===== config.mk =====
export PLATFORM = ihp-sg13g2
export DESIGN_NAME = arb4_sel
export DESIGN_NICKNAME = d
export VERILOG_FILES = /design/src/rtl/arb4_sel.sv
export SDC_FILE = /design/constraint.sdc
export NUM_CORES = 1
export LEC_CHECK = 0
export BUFFER_PORTS_ARGS = -buffer_cell sg13g2_buf_4
export CORE_AREA = 20 20 83 86
export CTS_CLUSTER_DIAMETER = 50
export DETAILED_ROUTE_END_ITERATION = 16
export DIE_AREA = 0 0 103 106
export HOLD_SLACK_MARGIN = 0.15
export SYNTH_ARGS = -nofsm -noshare
export SYNTH_HDL_FRONTEND = slang
export SYNTH_SLANG_ARGS = --single-unit

===== constraint.sdc =====
create_clock -name clk -period 1.6 [get_ports clk]
set_input_delay 0.24 -clock clk [delete_from_list [all_inputs] [get_ports clk]]
set_output_delay 0.24 -clock clk [all_outputs]
set_load 0.005 [all_outputs]

===== src/rtl/arb4_sel.sv =====
// arb4_sel: four-requester round-robin arbiter with registered one-hot grant
// and binary select for a downstream 4:1 result mux.
// Optional feature: define ARB4_TIMEOUT_EN to enable a grant-hold limit of
// TIMEOUT cycles, an 8-bit hold counter and the timeout_err pulse output.
module arb4_sel #(
  parameter int unsigned TIMEOUT = 16
) (
  input  logic       clk,
  input  logic       rst,
  input  logic [3:0] req,
  input  logic       done,
  output logic [3:0] gnt,
  output logic [1:0] sel,
  output logic       busy
`ifdef ARB4_TIMEOUT_EN
  ,
  output logic       timeout_err
`endif
);

  // Out-of-range hold limits are rejected at elaboration.
  if ((TIMEOUT < 2) || (TIMEOUT > 255)) begin : g_timeout_range
    $error("arb4_sel: TIMEOUT must lie in 2..255");
  end

  typedef enum logic [0:0] {
    IDLE  = 1'b0,
    GRANT = 1'b1
  } state_t;

  state_t     state_r, state_s;
  logic [1:0] ptr_r, ptr_s;
  logic [1:0] sel_r, sel_s;
  logic [3:0] gnt_r, gnt_s;
  logic       busy_r, busy_s;
  logic [1:0] pick_s;
  logic       abandon_s;

`ifdef ARB4_TIMEOUT_EN
  localparam logic [7:0] TOUT_LAST_C = 8'(TIMEOUT - 1);
  logic [7:0] cnt_r, cnt_s;
  logic       terr_r, terr_s;
`endif

  // First set request bit scanning ptr, ptr+1, ptr+2, ptr+3 (mod 4).
  // Scanning from the farthest offset back lets the nearest one win.
  function automatic logic [1:0] rr_pick(input logic [3:0] r, input logic [1:0] p);
    logic [1:0] idx;
    logic [1:0] res;
    res = p;
    for (int k = 3; k >= 0; k--) begin
      idx = p + 2'(k);
      if (r[idx]) begin
        res = idx;
      end else begin
        res = res;
      end
    end
    return res;
  endfunction

  assign pick_s    = rr_pick(req, ptr_r);
  assign abandon_s = ~req[sel_r];

  // Next-state logic: grant selection in IDLE, release detection in GRANT.
  always_comb begin
    state_s = state_r;
    ptr_s   = ptr_r;
    sel_s   = sel_r;
    gnt_s   = gnt_r;
    busy_s  = busy_r;
`ifdef ARB4_TIMEOUT_EN
    cnt_s   = cnt_r;
    terr_s  = 1'b0;
`endif
    case (state_r)
      IDLE: begin
        // done is deliberately not looked at here.
        if (req != 4'b0000) begin
          state_s = GRANT;
          sel_s   = pick_s;
          gnt_s   = 4'b0001 << pick_s;
          busy_s  = 1'b1;
`ifdef ARB4_TIMEOUT_EN
          cnt_s   = 8'd0;
`endif
        end else begin
          gnt_s  = 4'b0000;
          busy_s = 1'b0;
        end
      end
      GRANT: begin
        // done and abandon together form a single release.
        if (done || abandon_s) begin
          state_s = IDLE;
          gnt_s   = 4'b0000;
          busy_s  = 1'b0;
          ptr_s   = sel_r + 2'd1;
        end
`ifdef ARB4_TIMEOUT_EN
        else if (cnt_r == TOUT_LAST_C) begin
          state_s = IDLE;
          gnt_s   = 4'b0000;
          busy_s  = 1'b0;
          ptr_s   = sel_r + 2'd1;
          terr_s  = 1'b1;
        end else begin
          cnt_s = cnt_r + 8'd1;
        end
`else
        else begin
          gnt_s = gnt_r;
        end
`endif
      end
      default: begin
        state_s = IDLE;
        gnt_s   = 4'b0000;
        busy_s  = 1'b0;
      end
    endcase
  end

  // State and output registers; reset clears everything asynchronously.
  always_ff @(posedge clk or posedge rst) begin
    if (rst) begin
      state_r <= IDLE;
      ptr_r   <= 2'd0;
      sel_r   <= 2'd0;
      gnt_r   <= 4'b0000;
      busy_r  <= 1'b0;
`ifdef ARB4_TIMEOUT_EN
      cnt_r   <= 8'd0;
      terr_r  <= 1'b0;
`endif
    end else begin
      state_r <= state_s;
      ptr_r   <= ptr_s;
      sel_r   <= sel_s;
      gnt_r   <= gnt_s;
      busy_r  <= busy_s;
`ifdef ARB4_TIMEOUT_EN
      cnt_r   <= cnt_s;
      terr_r  <= terr_s;
`endif
    end
  end

  assign gnt  = gnt_r;
  assign sel  = sel_r;
  assign busy = busy_r;
`ifdef ARB4_TIMEOUT_EN
  assign timeout_err = terr_r;
`endif

endmodule


===== ihp-sg13g2_excerpts/config.mk =====
# From ihp-sg13g2/config.mk (excerpt)
# A value set with ?= is a default, which the design's own settings replace.
export DONT_USE_CELLS += \
sg13g2_lgcp_1 \
sg13g2_sighold \
sg13g2_slgcp_1 \
sg13g2_dfrbp_2
export CORE_MARGIN ?= 17.5
export PLACE_DENSITY ?= 0.65
export MIN_ROUTING_LAYER    ?= Metal2
export MAX_ROUTING_LAYER    ?= Metal5

===== ihp-sg13g2_excerpts/tech.lef =====
# From ihp-sg13g2/lef/sg13g2_tech.lef (excerpt)
LAYER Metal1
  TYPE ROUTING ;
  DIRECTION HORIZONTAL ;
  PITCH 0.42 ;
  WIDTH 0.16 ;
END Metal1
LAYER Metal2
  TYPE ROUTING ;
  DIRECTION VERTICAL ;
  PITCH 0.48 ;
  WIDTH 0.20 ;
END Metal2
LAYER Metal3
  TYPE ROUTING ;
  DIRECTION HORIZONTAL ;
  PITCH 0.42 ;
  WIDTH 0.20 ;
END Metal3
LAYER Metal4
  TYPE ROUTING ;
  DIRECTION VERTICAL ;
  PITCH 0.48 ;
  WIDTH 0.20 ;
END Metal4
LAYER Metal5
  TYPE ROUTING ;
  DIRECTION HORIZONTAL ;
  PITCH 0.42 ;
  WIDTH 0.20 ;
END Metal5
# From ihp-sg13g2/lef/sg13g2_stdcell.lef (excerpt)
SITE CoreSite
  CLASS CORE ;
  SIZE 0.48 BY 3.78 ;
END CoreSite

===== ihp-sg13g2_excerpts/setRC.tcl =====
# From ihp-sg13g2/setRC.tcl (excerpt)
# kohm/um and pF/um, for estimates until the routed wires are extracted.
set_layer_rc -layer Metal2 -resistance 2.53519E-03 -capacitance 1.69121E-04
set_layer_rc -layer Metal3 -resistance 1.54329E-03 -capacitance 1.82832E-04
set_layer_rc -layer Metal4 -resistance 6.31424E-04 -capacitance 1.66454E-04
set_layer_rc -layer Metal5 -resistance 6.84051E-04 -capacitance 8.57431E-05
set_wire_rc -signal -resistance 2.07259E-03 -capacitance 1.73072E-04
set_wire_rc -clock -resistance 2.48603E-03 -capacitance 1.44812E-04

===== ihp-sg13g2_excerpts/cells.lib =====
/* Parts of the Liberty data used for synthesis and timing (excerpt, values as in the source).
   Cells: for some kinds of gate, the type with the most instances after synthesis (run 1). Some
   cells of the worst setup path after synthesis (run 1) are included. Some of that path's arcs have
   their delay table, in full. Of an arc's conditions, only those that set its delay on the path are
   kept. The other tables are samples, cut to their first index points. Other cells, attributes and
   tables are omitted. */
/* ihp-sg13g2/lib/sg13g2_stdcell_typ_1p20V_25C.lib */
library (sg13g2_stdcell_typ_1p20V_25C) {
  delay_model : table_lookup;
  capacitive_load_unit (1,pf);
  leakage_power_unit : "1pW";
  time_unit : "1ns";
  voltage_unit : "1V";
  input_threshold_pct_fall : 50;
  input_threshold_pct_rise : 50;
  nom_temperature : 25;
  nom_voltage : 1.2;
  output_threshold_pct_fall : 50;
  output_threshold_pct_rise : 50;
  slew_lower_threshold_pct_fall : 20;
  slew_lower_threshold_pct_rise : 20;
  slew_upper_threshold_pct_fall : 80;
  slew_upper_threshold_pct_rise : 80;
  operating_conditions (sg13g2_stdcell_typ_1p20V_25C) {
    process : 1;
    temperature : 25;
    voltage : 1.2;
  }
  lu_table_template (TIMING_DELAY_7x7ds1) {
    variable_1 : input_net_transition;
    variable_2 : total_output_net_capacitance;
  }
  power_lut_template (passive_POWER_7x1ds1) {
    variable_1 : input_transition_time;
  }
  cell (sg13g2_dfrbpq_1) {
    area : 48.9888;
    cell_leakage_power : 510.516;
    pin (Q) {
      direction : "output";
      function : "IQ";
      max_capacitance : 0.3;
      timing () {
        related_pin : "CLK";
        timing_sense : non_unate;
        timing_type : rising_edge;
        cell_rise (TIMING_DELAY_7x7ds1) {
          index_1 ("0.0186, 0.0966, 0.174, 0.3294, 0.6408, 1.263, 2.5074");
          index_2 ("0.001, 0.0234, 0.039, 0.0648, 0.108, 0.18, 0.3");
          values ( \
            "0.156312, 0.221556, 0.264872, 0.336742, 0.456284, 0.655461, 0.98727", \
            "0.193883, 0.259702, 0.303134, 0.374646, 0.494267, 0.693571, 1.02603", \
            "0.219552, 0.28525, 0.328671, 0.400172, 0.519756, 0.718981, 1.05283", \
            "0.258003, 0.323679, 0.367198, 0.438686, 0.558207, 0.75734, 1.0894", \
            "0.313349, 0.378983, 0.422406, 0.494019, 0.613563, 0.812697, 1.14462", \
            "0.389671, 0.455303, 0.498808, 0.570266, 0.689911, 0.889149, 1.22102", \
            "0.492522, 0.55849, 0.601935, 0.673454, 0.793027, 0.992345, 1.32417" \
          );
        }
      }
    }
    pin (CLK) {
      direction : "input";
      capacitance : 0.00276968;
      internal_power () {
        rise_power (passive_POWER_7x1ds1) {
          index_1 ("0.0186, 0.0966, 0.174");
          values ( \
            "0.0110468, 0.0106605, 0.0106869" \
          );
        }
      }
    }
    pin (D) {
      direction : "input";
      capacitance : 0.00141962;
    }
    pin (RESET_B) {
      direction : "input";
      capacitance : 0.00508666;
    }
    ff (IQ,IQN) {
      clear : "RESET_B'";
      clocked_on : "CLK";
      next_state : "D";
    }
  }
  cell (sg13g2_inv_1) {
    area : 5.4432;
    cell_leakage_power : 63.0032;
    pin (Y) {
      direction : "output";
      function : "!(A)";
      max_capacitance : 0.3;
    }
    pin (A) {
      direction : "input";
      capacitance : 0.00286745;
    }
  }
  cell (sg13g2_mux2_1) {
    area : 18.144;
    pin (X) {
      direction : "output";
      function : "(!S*A0)+(S*A1)";
      max_capacitance : 0.3;
      timing () {
        related_pin : "S";
        timing_sense : negative_unate;
        timing_type : combinational;
        when : "(A0 * !A1)";
        cell_fall (TIMING_DELAY_7x7ds1) {
          index_1 ("0.0186, 0.0966, 0.174, 0.3294, 0.6408, 1.263, 2.5074");
          index_2 ("0.001, 0.0234, 0.039, 0.0648, 0.108, 0.18, 0.3");
          values ( \
            "0.138607, 0.204684, 0.240811, 0.299048, 0.395457, 0.555442, 0.821987", \
            "0.171992, 0.237997, 0.274246, 0.332492, 0.428918, 0.58914, 0.855724", \
            "0.193266, 0.259153, 0.295551, 0.353757, 0.450214, 0.610351, 0.876965", \
            "0.223782, 0.289763, 0.326061, 0.384371, 0.480781, 0.640974, 0.90745", \
            "0.268417, 0.334422, 0.370815, 0.429111, 0.525507, 0.685743, 0.952196", \
            "0.330238, 0.396961, 0.433315, 0.491585, 0.588106, 0.748273, 1.01484", \
            "0.412935, 0.481315, 0.517845, 0.576458, 0.672935, 0.833431, 1.0999" \
          );
        }
      }
    }
    pin (A0) {
      direction : "input";
      capacitance : 0.00278055;
    }
    pin (A1) {
      direction : "input";
      capacitance : 0.00288461;
    }
    pin (S) {
      direction : "input";
      capacitance : 0.00505031;
    }
  }
  cell (sg13g2_nor2b_1) {
    area : 9.072;
    cell_leakage_power : 130.258;
    pin (Y) {
      direction : "output";
      function : "!(A+!B_N)";
      max_capacitance : 0.3;
      timing () {
        related_pin : "B_N";
        timing_sense : positive_unate;
        timing_type : combinational;
        cell_fall (TIMING_DELAY_7x7ds1) {
          index_1 ("0.0186, 0.0966, 0.174, 0.3294, 0.6408, 1.263, 2.5074");
          index_2 ("0.001, 0.0234, 0.039, 0.0648, 0.108, 0.18, 0.3");
          values ( \
            "0.0589287, 0.112919, 0.147915, 0.205441, 0.3015, 0.46138, 0.72774", \
            "0.0923238, 0.147495, 0.182569, 0.240117, 0.336242, 0.49602, 0.762228", \
            "0.113054, 0.169206, 0.204346, 0.261917, 0.358008, 0.517771, 0.78403", \
            "0.141796, 0.200574, 0.23575, 0.293502, 0.38953, 0.549345, 0.81555", \
            "0.180153, 0.243676, 0.279303, 0.336598, 0.432651, 0.592597, 0.858562", \
            "0.227179, 0.300972, 0.337455, 0.394904, 0.490573, 0.650177, 0.915576", \
            "0.280666, 0.371576, 0.412031, 0.471462, 0.567971, 0.728887, 0.994759" \
          );
        }
      }
    }
    pin (A) {
      direction : "input";
      capacitance : 0.00292348;
    }
    pin (B_N) {
      direction : "input";
      capacitance : 0.00226593;
    }
  }
  cell (sg13g2_o21ai_1) {
    area : 9.072;
    cell_leakage_power : 126.64;
    pin (Y) {
      direction : "output";
      function : "!((A1+A2)*B1)";
      max_capacitance : 0.3;
    }
    pin (A1) {
      direction : "input";
      capacitance : 0.00337155;
    }
    pin (A2) {
      direction : "input";
      capacitance : 0.0033406;
    }
    pin (B1) {
      direction : "input";
      capacitance : 0.00320963;
    }
  }
}

Word level (Yosys, flattened, before mapping)
Cells that the tools add are included.
- flip-flop bits (word level): 10
- input bits: 7
- output and inout bits: 7
- word-level logic and storage cells: 44
- add/sub/neg operators: 4
- order comparisons: 5
- equal/unequal tests: 1
- shift-type cells: 1
- mux-type cells: 22
- bitwise logic cells: 2
- reductions and logical operators: 4
- operators by type and width (cell ; number):
    less-than comparator 2 x 3 -> 1 bit (second input constant) ; 5
    binary-select mux 1 bit (select 2 bit) ; 5
    two-way mux 1 bit ; 8
    two-way mux 2 bit ; 4
    two-way mux 4 bit ; 2
    one-hot mux 4 bit (2 select lines) ; 1
    adder 2 x 1 -> 2 bit (second input constant) ; 2
    adder 2 bit (second input constant) ; 2
    one-hot mux 1 bit (2 select lines) ; 2
    AND reduction 2 bit ; 2
    nonzero test 4 bit ; 1
    left shift 1 x 2 -> 4 bit (first input constant) ; 1
    != test 2 x 1 -> 1 bit (second input constant) ; 1
    NOT 1 bit ; 2
    logical OR 1 bit ; 1

Logic depth before layout (Yosys ltp)
Gate-level depths: netlist (run 1).
- depth in word-level cells: 10
- depth in mapped cells: 5
- mapped depth without buffers: 5

Worst setup path before layout (run 1)
No wires, ideal clock.
- path kind: register to register
- start: register sel_r[0] (netlist: sel[0])
- end: register ptr_r[0]
- library setup time: 122 ps
- arrival time: 812 ps
- data required time: 1478 ps
- setup slack: 666 ps
- cell stages (with the launch flop): 5
- path buffers: 0
- period minus slack after synthesis: 934 ps
- cells stage by stage: dfrbpq_1 -> mux4_1 -> nor2b_1 -> nor2b_1 -> mux2_1
- cells in the longest elaborated chain, start to end: 5
- elaborated cells between the ends (all ways): 6
- classes of those cells: add/sub (1); mux (2); bitwise (1); reduce/logical (2)
- RTL lines (what ; RTL line ; source):
    start, declared ; 33 ; logic [1:0] sel_r, sel_s;
    start signal, assigned ; 139 ; sel_r <= sel_s;
    binary-select mux 1 bit (select 2 bit) ; 63 ; assign abandon_s = ~req[sel_r];
    two-way mux 1 bit (not written as such) ; 63 ;
    NOT 1 bit ; 63 ;
    logical OR 1 bit ; 94 ; if (done || abandon_s) begin
    AND reduction 2 bit (no source line) ; n/a ;
    end signal, assigned ; 138 ; ptr_r <= ptr_s;
    end, declared ; 32 ; logic [1:0] ptr_r, ptr_s;
Several ways; a longest one is shown, not always the timed one. The select of a mux whose other input is x is not followed.
A chain may end at the register's enable or synchronous reset.

Worst setup path after layout (run 1)
Ends and elaborated chain as after synthesis.

Use of the excerpt's cells after synthesis (run 1)
- instances and area (cell ; number ; area of all instances (um2)):
    dfrbpq_1 ; 10 ; 489.9
    nor2b_1 ; 8 ; 72.6
    o21ai_1 ; 7 ; 63.5
    inv_1 ; 5 ; 27.2
    mux2_1 ; 2 ; 36.3
    types not in the excerpt (14) ; 23 ; 264.9
    all cells ; 55 ; 954.3

Slew, load and delay along the worst setup path after synthesis (run 1)
No wires, ideal clock.
- path kind: register to register
- clock arrival at the launching flip-flop: 0.0000 ns
- arc by arc (cell ; arc ; edge in and out ; input slew (ns) ; load (pF) ; arc delay (ns)):
    dfrbpq_1 ; CLK to Q ; rise to rise ; 0.0000 ; 0.0236 ; 0.2129
    mux4_1 ; S0 to X ; rise to fall ; 0.1038 ; 0.0022 ; 0.2412
    nor2b_1 ; B_N to Y ; fall to fall ; 0.0365 ; 0.0053 ; 0.0771
    nor2b_1 ; A to Y ; fall to rise ; 0.0312 ; 0.0116 ; 0.1025
    mux2_1 ; S to X ; rise to fall ; 0.1140 ; 0.0014 ; 0.1780
- arrival time: 0.8118 ns
- data required time: 1.4782 ns
- setup slack: 0.6664 ns

==> flow_summary.rst, run 1 <==
.. list-table::
   :header-rows: 1

   * - Metric
     - Value
   * - WHS Path Cells
     - 2
   * - R2r endpoint
     - ptr_r[0]
   * - IO Port Bufs
     - 13
   * - Worst r2r path cells
     - 4
   * - Final TNS setup
     - 0 ns
   * - Endpoint, Worst Hold
     - gnt[0]
   * - Worst slew margin relative to its limit
     - 0.888
   * - Maximum number of buffers from clock root to sink
     - 2
   * - Final setup violation count
     - 0
   * - Startpoint of the lowest-slack hold path
     - gnt[0]
   * - Synth cell types
     - 19
   * - Hold buffer count at CTS
     - 0
   * - Post-synthesis sequential area ratio
     - 0.513
   * - Initial drt markers
     - 18
   * - Crit-path cells
     - mux4_1 -> nor2b_1 -> nor2b_1 -> mux2_1
   * - Global-route wire length before repair
     - 2780 um
   * - Worst setup EP type
     - flip-flop
   * - Avg Synthesized Cell Area
     - around 17 sq um
   * - Post-detailed-route wirelength per cell
     - 22.9 um
   * - Maximum number of pins on one net before global-route repair
     - 9
   * - RSZ-0062 raised after global routing
     - no
   * - Leading cell types in the layout, fill and taps excluded
     - buf_4, dfrbpq_1, nor2b_1, o21ai_1, inv_1
   * - Number of nets in the synthesized netlist
     - 62
   * - Placed Cells incl. Taps
     - just under 70
   * - Number of max-fanout violations in the final report
     - 0
   * - Final period util
     - 0.640
   * - Total area of multi-input combinational cells
     - 437 sq um
   * - Share of final-layout standard cells stronger than drive strength 1
     - 0.278
   * - Worst setup path class
     - reg2reg
   * - Clock buffer count from CTS
     - 3
   * - DP HPWL
     - 1420 um
   * - Area inside the core boundary
     - 3770 sq um
   * - CTS tree
     - built
   * - Total Die Area
     - 10900 sq um
   * - Worst-Skew Late Latency
     - ~0.15 ns
   * - Average via count per standard cell
     - 5.69
   * - Worst setup skew after layout
     - 0.00286 ns
   * - Layout area overhead
     - 23.4%
   * - Commonest non-fill, non-tap cell in the layout
     - buf_4
   * - Area used by sequential logic in the layout
     - about 500 sq um
   * - Die span in x
     - about 100 um
   * - Cell count after synthesis
     - 55
   * - Die span in y
     - approximately 110 um
   * - Worst Hold Class
     - reg2reg
   * - NumNets Final
     - between 80 and 90
   * - Count of filler cells inserted in the layout
     - 254
   * - Critical path peak fanout
     - 4
   * - Boundary pin count
     - 14
   * - Endpoints failing hold
     - 0
   * - Start of the worst register-to-register path
     - sel[0]
   * - Number of maximum-capacitance violations
     - 0
   * - Vias in the first global route
     - between 400 and 500
   * - Arrival time of the worst setup path
     - 1.06 ns
   * - First-pass DRT Iterations
     - 4
   * - Total number of vias
     - 410
   * - H-Tree Level Count
     - 1
   * - Antenna violations before repair
     - 0
   * - CP dominant cell by count
     - nor2b_1
   * - Clock Tree Root
     - buf_2
   * - Required time reported for the critical path endpoint
     - 1.64 ns
   * - Ys flop type
     - dfrbpq_1
   * - Placer Congestion
     - 0.471
   * - Post-synthesis cell area
     - 954 sq um
   * - Routed Wire Length
     - 1650 um
   * - Result of the run
     - finished clean
   * - Post-CTS sizing
     - 0
   * - Number of non-filler instances in the completed layout
     - 72
   * - Worst voltage drop across the vdd grid
     - 0.00493 V
   * - Residual DRC count
     - 0
   * - Register bit total from synthesis
     - 10
   * - Worst reg-to-reg setup slack
     - ~0.58 ns
   * - Slowest stage delay, CP
     - 0.26 ns
   * - Maximum clock frequency
     - 977 MHz
   * - Static leakage
     - approximately 170 nW
   * - Ant diodes
     - 0
   * - Measured slew at the worst slew-check pin
     - 0.281 ns
   * - Well tap count
     - 0
   * - Number of pins exceeding their max-slew limit in the final report
     - 0
   * - Startpoint kind of the worst setup timing path
     - flip-flop
   * - Power Total
     - 0.000979 W
   * - Synthesis Warnings
     - 1
   * - Clock Sink Count
     - 10
   * - Count of buffers added by post-CTS timing repair for setup
     - 0
   * - Power Density
     - 832 nW/um^2
   * - Grt total ovfl
     - 0
   * - GRT Resource Usage Total
     - 0.0241
   * - Crit-path slowest cell
     - dfrbpq_1
   * - Standard-cell rows
     - 16
   * - Post-layout min period
     - roughly 1 ns
   * - Clock transition at the registers of the reported paths
     - approximately 0.050 ns
   * - Antenna-violating nets left
     - 0
   * - Initial core utilization
     - 0.253
## cell usage after synthesis, types with 2 or more instances
cell type	instances	area, sq um
dfrbpq_1	10	490
nand2_1	4	29.0
nor2_1	2	14.5
or2_1	3	27.2
o21ai_1	7	63.5
nor2b_1	8	72.6
inv_1	5	27.2
mux2_1	2	36.3
a21o_1	4	50.8
## final cells by class
class,count,share of cell area
Clock buffer,3,0.0231
Inverter,5,0.0231
Multi-Input combinational cell,40,0.371
Sequential cell,10,0.416
Timing Repair Buffer,14,0.166
## critical path, delay by kind of cell (launching register included)
kind | cells | cell delay, ns
DFF | 1 | 0.26
and+or+nand+nor | 2 | 0.21
muxes | 2 | 0.45
## report_power, final
group	switching, W	internal, W
Clock	0.0000439	0.0000371
Sequential	0.0000633	0.000498
Combinational	0.000126	0.000211
Total	0.000233	0.000746
## layer usage
layer	vias to the layer above	track usage	share of wire	wire, um
Metal5	-	0	0	0
Metal4	0	0	0.0042	7
Metal3	4	0.0405	0.45	748
Metal2	173	0.0584	0.54	894
Metal1	233	-	-	-
## flip-flops by register name (all words and copies together), names as in the netlist
signal,cells
gnt,4
ptr_r,2
sel,2
busy,1
state_r,1
## stage by stage
step	worst slack [ns]	utilization	area [sq um]	hold WS, ns
2_1_floorplan	0.666	-	954	0.270
3_3_place_gp	0.578	0.305	1150	0.278
3_5_place_dp	0.538	0.305	1150	0.282
4_1_cts	0.563	0.312	1180	0.297
5_1_grt	0.517	0.312	1180	0.311
6_report	0.576	0.312	1180	0.291
## worst max path at each step
stage	slack, ns	startpoint	endpoint
after CTS	0.56	sel[0]	ptr_r[0]
final	0.58	sel[0]	ptr_r[0]
after floorplan	0.67	sel[0]	ptr_r[0]
after global placement	0.58	req[0]	gnt[1]
after global routing	0.52	ptr_r[1]	gnt[2]
after detailed placement	0.54	req[2]	gnt[1]
## logic make-up (layout without fill, tap and decap cells)
group	Yosys count	after routing	synth area share
simple gates	23	23	0.219
compound gates	13	13	0.146
flops	10	10	0.513
buf+inv	5	22	0.0285
mux	3	3	0.0779
xor+xnor	1	1	0.0152
(Power assumes the default switching activity.)
==> inputs of run 2 (changes only) <==
- clock period: 1.6 -> 0.9 ns (I/O delays scaled with it)
==> flow_summary.rst, run 2 (same netlist as run 1, synthesis figures left out) <==
.. list-table::
   :header-rows: 1

   * - Metric
     - Value
   * - Result of the run
     - finished clean
   * - Arrival time of the worst setup path
     - 0.92 ns (-0.14 ns)
   * - Worst setup skew after layout
     - 0.000146 ns (-0.00272 ns)
   * - Worst r2r path cells
     - 5 (+1)
   * - Area inside the core boundary
     - 3770 sq um (unchanged)
   * - Clock transition at the registers of the reported paths
     - 0.06 ns (about the same)
   * - IO Port Bufs
     - 13 (unchanged)
   * - H-Tree Level Count
     - 1 (unchanged)
   * - DP Area
     - 1230 sq um (+6.8%)
   * - Layout area overhead
     - 36.1%
   * - Worst-Skew Late Latency
     - 0.16 ns (about the same)
   * - Flip-flop count of the largest register after layout
     - 4 (unchanged)
   * - Maximum number of pins on one net before global-route repair
     - 9 (unchanged)
   * - Worst Hold Class
     - in2async
   * - Initial drt markers
     - 32 (+14)
   * - Capture point of the worst path
     - gnt[1]
   * - Post-layout min period
     - 0.880 ns (-0.144 ns)
   * - Worst setup EP type
     - flip-flop
   * - Commonest non-fill, non-tap cell in the layout
     - buf_4
   * - Number of max-fanout violations in the final report
     - 0 (unchanged)
   * - Initial core utilization
     - 0.253 (unchanged)
   * - GRT Resource Usage Total
     - 0.0266 (+0.00250)
   * - Final TNS setup
     - 0 ns (unchanged)
   * - Boundary pin count
     - 14 (unchanged)
   * - Number of pins exceeding their max-slew limit in the final report
     - 0 (unchanged)
   * - First-pass DRT Iterations
     - 3 (-1)
   * - Worst setup path class
     - reg2reg
   * - Clock Tree Root
     - buf_2
   * - Design area
     - 1300 sq um (+10%)
   * - Placer Congestion
     - 0.472 (about the same)
   * - Final setup violation count
     - 0 (unchanged)
   * - DP HPWL
     - 1510 um (+6.1%)
   * - Endpoints failing hold
     - 0 (unchanged)
   * - Startpoint kind of the worst setup timing path
     - flip-flop
   * - Setup Slack @ Placement
     - -0.0262 ns (-0.564 ns)
   * - R2r endpoint
     - gnt[1]
   * - Average via count per standard cell
     - 5.40 (-5.2%)
   * - Worst reg-to-reg setup slack
     - 0.02 ns (-0.56 ns)
   * - Final period util
     - 0.978 (+0.338)
   * - Well tap count
     - 0 (unchanged)
   * - Origin of the worst setup path
     - ptr_r[0]
   * - Critical path peak fanout
     - 4 (unchanged)
   * - Power Density
     - 1470 nW/um^2 (+76%)
   * - Die span in x
     - 103 um (unchanged)
   * - Clock Sink Count
     - 10 (unchanged)
   * - Die span in y
     - 106 um (unchanged)
   * - Required time reported for the critical path endpoint
     - 0.94 ns (-0.70 ns)
   * - Start of the worst register-to-register path
     - ptr_r[0]
   * - Count of filler cells inserted in the layout
     - 249 (-2.0%)
   * - Antenna-violating nets left
     - 0 (unchanged)
   * - Leading cell types in the layout, fill and taps excluded
     - buf_4, buf_1, o21ai_1, dfrbpq_1
   * - Total Die Area
     - 10900 sq um (unchanged)
   * - CTS tree
     - built
   * - Number of maximum-capacitance violations
     - 0 (unchanged)
   * - Routed Wire Length
     - 1870 um (+14%)
   * - Total number of vias
     - 459 (+12%)
   * - Maximum clock frequency
     - 1140 MHz (+16%)
   * - Vias in the first global route
     - 514 (+12%)
   * - RSZ-0062 raised after global routing
     - yes
   * - Static leakage
     - 162 nW (-3.6%)
   * - Ant diodes
     - 0 (unchanged)
   * - Residual DRC count
     - 0 (unchanged)
   * - Global-route wire length before repair
     - 3070 um (+11%)
   * - Standard-cell rows
     - 16 (unchanged)
   * - Worst slew margin relative to its limit
     - 0.953 (+0.0653)
   * - Post-route worst setup slack
     - 0.0200 ns (-0.556 ns)
   * - Post-detailed-route wirelength per cell
     - 22.0 um (-3.8%)
   * - Antenna violations before repair
     - 0 (unchanged)
   * - Grt total ovfl
     - 0 (unchanged)
   * - Measured slew at the worst slew-check pin
     - 0.117 ns (-0.164 ns)
   * - NumNets Final
     - 93 (+15%)
   * - Worst voltage drop across the vdd grid
     - 0.0154 V (+210%)
   * - Maximum number of buffers from clock root to sink
     - 2 (unchanged)
   * - Clock buffer count from CTS
     - 3 (unchanged)
   * - Share of final-layout standard cells stronger than drive strength 1
     - 0.353 (+0.0752)
==> run 2: cell types whose count changed in the layout (fill, tap and decap cells not counted), sizes merged <==
cell / previous run / this run
buf: 17 / 30
==> run 2: worst max-delay path, cell delays in order, from the launching register on <==
cell and delay (ns):
dfrbpq_2 0.22, nor2b_2 0.05, o21ai_1 0.13, and4_1 0.19, nor2b_2 0.11, a21o_1 0.07
==> run 2: area by class of cell <==
cell class | instances | area, sq um | area share
clock buffers | 4 | 34.5 | 0.0265
inverters | 5 | 27.2 | 0.0209
multi-input cells | 40 | 455 | 0.351
flip-flops and latches | 10 | 495 | 0.381
repair buffers | 26 | 287 | 0.221
==> run 2: repair_timing <==
item                       4_1_cts  5_1_grt
cloned                           0        0
hold buffers                     0        0
setup endpoints to repair        3        8
resized for setup                3        4
pin swaps                        2        4
setup buffers                    0        2
==> run 2: worst min path at each step <==
stage                     startpoint      to  slack [ns]  cells past startpoint
after floorplan               gnt[0]  gnt[0]        0.27                      2
after global placement        gnt[2]  gnt[2]        0.28                      2
after detailed placement      gnt[2]  gnt[2]        0.28                      2
after CTS                        rst  gnt[1]        0.20                      2
after global routing             rst  gnt[3]        0.19                      2
final                            rst  gnt[3]        0.21                      2
==> run 2: report_power, final <==
group	total, W	internal, W	switching, W
clock network	0.000166	0.0000786	0.0000875
registers	0.000989	0.000896	0.0000923
logic	0.000749	0.000463	0.000286
==> run 2: metal layers <==
layer	global-route usage	part of all wire	vias to the layer above	wire length, um
Metal5	0	0	-	0
Metal4	0	0	0	0
Metal3	0.0418	0.43	0	814
Metal2	0.0685	0.57	204	1060
Metal1	-	-	255	-
==> run 2: metrics by stage <==
step / total power, W / hold WS, ns / cells / util
after floorplan: 0.00135 / 0.270 / 55 / -
after global routing: 0.00203 / 0.191 / 85 / 0.344
after CTS: 0.00190 / 0.200 / 83 / 0.337
after detailed placement: 0.00171 / 0.281 / 79 / 0.325
after global placement: 0.00169 / 0.277 / 79 / 0.325
final: 0.00190 / 0.206 / 85 / 0.344
==> inputs of run 3 (changes only) <==
- CELL_PAD_IN_SITES_DETAIL_PLACEMENT: unset -> 0
- CELL_PAD_IN_SITES_GLOBAL_PLACEMENT: unset -> 2
- PLACE_DENSITY_LB_ADDON: unset -> 0.1
- TNS_END_PERCENT: unset -> 100
==> flow_summary.rst, run 3 (same netlist as run 1, synthesis figures left out) <==
.. list-table::
   :header-rows: 1

   * - Metric
     - Value
   * - CP dominant cell by count
     - nor2b_2
   * - Clock buffer count from CTS
     - 3 (unchanged)
   * - RSZ-0062 raised after global routing
     - yes
   * - Clock Tree Root
     - buf_2
   * - Clock Sink Count
     - 10 (unchanged)
   * - Number of max-fanout violations in the final report
     - 0 (unchanged)
   * - Count of filler cells inserted in the layout
     - 257 (+3.2%)
   * - Flip-flop count of the largest register after layout
     - 4 (unchanged)
   * - Post-layout min period
     - 0.876 ns (-0.00428 ns)
   * - Standard-cell rows
     - 16 (unchanged)
   * - Maximum number of buffers from clock root to sink
     - 2 (unchanged)
   * - Sw power
     - 0.000467 W (+0.39%)
   * - Power Density
     - 1480 nW/um^2 (+1.1%)
   * - Post-detailed-route wirelength per cell
     - 22.6 um (+2.4%)
   * - Worst setup path class
     - reg2reg
   * - Area inside the core boundary
     - 3770 sq um (unchanged)
   * - Die span in y
     - 106 um (unchanged)
   * - Worst slew margin relative to its limit
     - 0.954 (+0.00103)
   * - Placed Cells incl. Taps
     - 78 (-1.3%)
   * - Initial drt markers
     - 11 (-66%)
   * - Antenna violations before repair
     - 0 (unchanged)
   * - NumNets Final
     - 91 (-2.2%)
   * - GRT Resource Usage Total
     - 0.0271 (+0.000482)
   * - Number of pins exceeding their max-slew limit in the final report
     - 0 (unchanged)
   * - Number of maximum-capacitance violations
     - 0 (unchanged)
   * - Global-route wire length before repair
     - 3120 um (+1.4%)
   * - Maximum clock frequency
     - 1140 MHz (+0.49%)
   * - First-pass DRT Iterations
     - 3 (unchanged)
   * - Post-route core utilization
     - 0.339 (-0.00529)
   * - Layout area overhead
     - 34.0%
   * - Routed Metal4 length
     - 3 um (+3 um)
   * - Highest routing layer actually used
     - Metal4
   * - Boundary pin count
     - 14 (unchanged)
   * - Portion of total power attributed to combinational logic
     - 0.390 (-0.004)
   * - Critical path peak fanout
     - 3 (-1)
   * - Initial core utilization
     - 0.253 (unchanged)
   * - Maximum number of pins on one net before global-route repair
     - 8 (-1)
   * - Worst setup EP type
     - flip-flop
   * - Total number of vias
     - 450 (-2.0%)
   * - Required time reported for the critical path endpoint
     - 0.95 ns (about the same)
   * - DP HPWL
     - 1570 um (+4.0%)
   * - Sequential share of power
     - 0.520 (about the same)
   * - Crit-path cells
     - mux4_1 -> nor2b_2 -> nor2b_2 -> mux2_1
   * - Startpoint kind of the worst setup timing path
     - flip-flop
   * - Commonest non-fill, non-tap cell in the layout
     - buf_4
   * - Grt total ovfl
     - 0 (unchanged)
   * - Total area of multi-input combinational cells
     - 452 sq um (-0.80%)
   * - Worst hold-check slack
     - 0.235 ns (+0.0294 ns)
   * - Endpoints failing hold
     - 0 (unchanged)
   * - Hold buffer count at CTS
     - 0 (unchanged)
   * - Static leakage
     - 162 nW (-0.23%)
   * - Result of the run
     - finished clean
   * - Worst Hold Class
     - in2async
   * - Final period util
     - 0.973 (-0.00475)
   * - Measured slew at the worst slew-check pin
     - 0.115 ns (-0.00258 ns)
   * - Routed Wire Length
     - 1870 um (about the same)
   * - Share of final-layout standard cells stronger than drive strength 1
     - 0.337 (-0.0156)
   * - Final setup violation count
     - 0 (unchanged)
   * - CTS tree
     - built
   * - Clock power share
     - 0.090 (+0.003)
   * - Crit-path slowest cell
     - mux4_1
   * - Power Total
     - 0.00190 W (-0.45%)
   * - Die span in x
     - 103 um (unchanged)
   * - Worst-Skew Late Latency
     - 0.16 ns (about the same)
   * - Slowest stage delay, CP
     - 0.22 ns (about the same)
   * - Placer Congestion
     - 0.484 (+2.7%)
   * - Average via count per standard cell
     - 5.42 (+0.40%)
   * - H-Tree Level Count
     - 1 (unchanged)
   * - Arrival time of the worst setup path
     - 0.93 ns (about the same)
   * - Antenna-violating nets left
     - 0 (unchanged)
   * - Worst voltage drop across the vdd grid
     - 0.0154 V (-0.20%)
   * - Vias in the first global route
     - 507 (-1.4%)
   * - IO Port Bufs
     - 13 (unchanged)
   * - Worst setup skew after layout
     - 0.00162 ns (+0.00148 ns)
   * - Leading cell types in the layout, fill and taps excluded
     - buf_4, buf_1, dfrbpq_1, o21ai_1
   * - Area used by sequential logic in the layout
     - 494 sq um (-0.37%)
   * - Well tap count
     - 0 (unchanged)
   * - Number of non-filler instances in the completed layout
     - 83 (-2.4%)
   * - Switching share of power
     - 0.247 (+0.00207)
   * - Total Die Area
     - 10900 sq um (unchanged)
   * - DP Area
     - 1220 sq um (-0.59%)
   * - Design area
     - 1280 sq um (-1.5%)
   * - Metal2 wire length
     - 977 um (-7.7%)
   * - Total internal power
     - 0.00143 W (-0.72%)
   * - Ant diodes
     - 0 (unchanged)
   * - Metal3 layer wire length in the routed design
     - 892 um (+9.6%)
   * - Residual DRC count
     - 0 (unchanged)
   * - Clock transition at the registers of the reported paths
     - 0.06 ns (about the same)
==> run 3: power by group through the flow <==
stage                     clock [W]  combinational [W]  sequential (W)
final                      0.000171           0.000739        0.000986
after global routing       0.000192           0.000825         0.00101
after CTS                  0.000178           0.000734        0.000991
after detailed placement          0           0.000714        0.000997
after global placement            0           0.000723         0.00100
after floorplan                   0           0.000364        0.000985
==> run 3: path summary, 6_finish.rpt <==
path | endpoint | cells past startpoint | slack, ns | start
worst max-delay path | ptr_r[0] | 4 | 0.02 | sel[0]
worst min-delay path | sel[0] | 2 | 0.24 | rst
worst max register to register | ptr_r[0] | 4 | 0.02 | sel[0]
worst min register to register | gnt[2] | 2 | 0.30 | gnt[2]
max in group asynchronous | gnt[2] | 3 | 0.47 | rst
min in group clk | ptr_r[1] | 5 | 0.24 | done
==> run 3: worst max-delay path: cells and delay by family, from the launching register on <==
kind / cells / cell delay [ns]
mux: 2 / 0.39
flops: 1 / 0.21
simple gates: 2 / 0.17
==> run 3: final cells by class <==
| cell class | count | area share |
|---|---|---|
| inverter | 5 | 0.0213 |
| sequential | 10 | 0.386 |
| timing repair buffer | 24 | 0.213 |
| multi-input combinational | 40 | 0.353 |
| clock buffer | 4 | 0.0270 |
==> run 3: what timing repair did <==
item | CTS | global route
pin swaps | 2 | 3
cloned | 0 | 0
gates resized for setup | 3 | 2
setup endpoints to repair | 2 | 7
setup buffers | 0 | 1
==> run 3: routing by layer <==
layer   GRT usage  vias to the layer above
Metal5          0                        -
Metal4          0                        0
Metal3     0.0458                        2
Metal2     0.0653                      199
Metal1          -                      249
==> run 3: through the flow <==
stage / setup TNS [ns] / setup slack, ns
2_1_floorplan: 0 / 0.00595
4_1_cts: 0 / 0.0144
3_3_place_gp: -0.0636 / -0.0248
5_1_grt: -0.247 / -0.0564
3_5_place_dp: -0.0378 / -0.0200
6_report: 0 / 0.0243
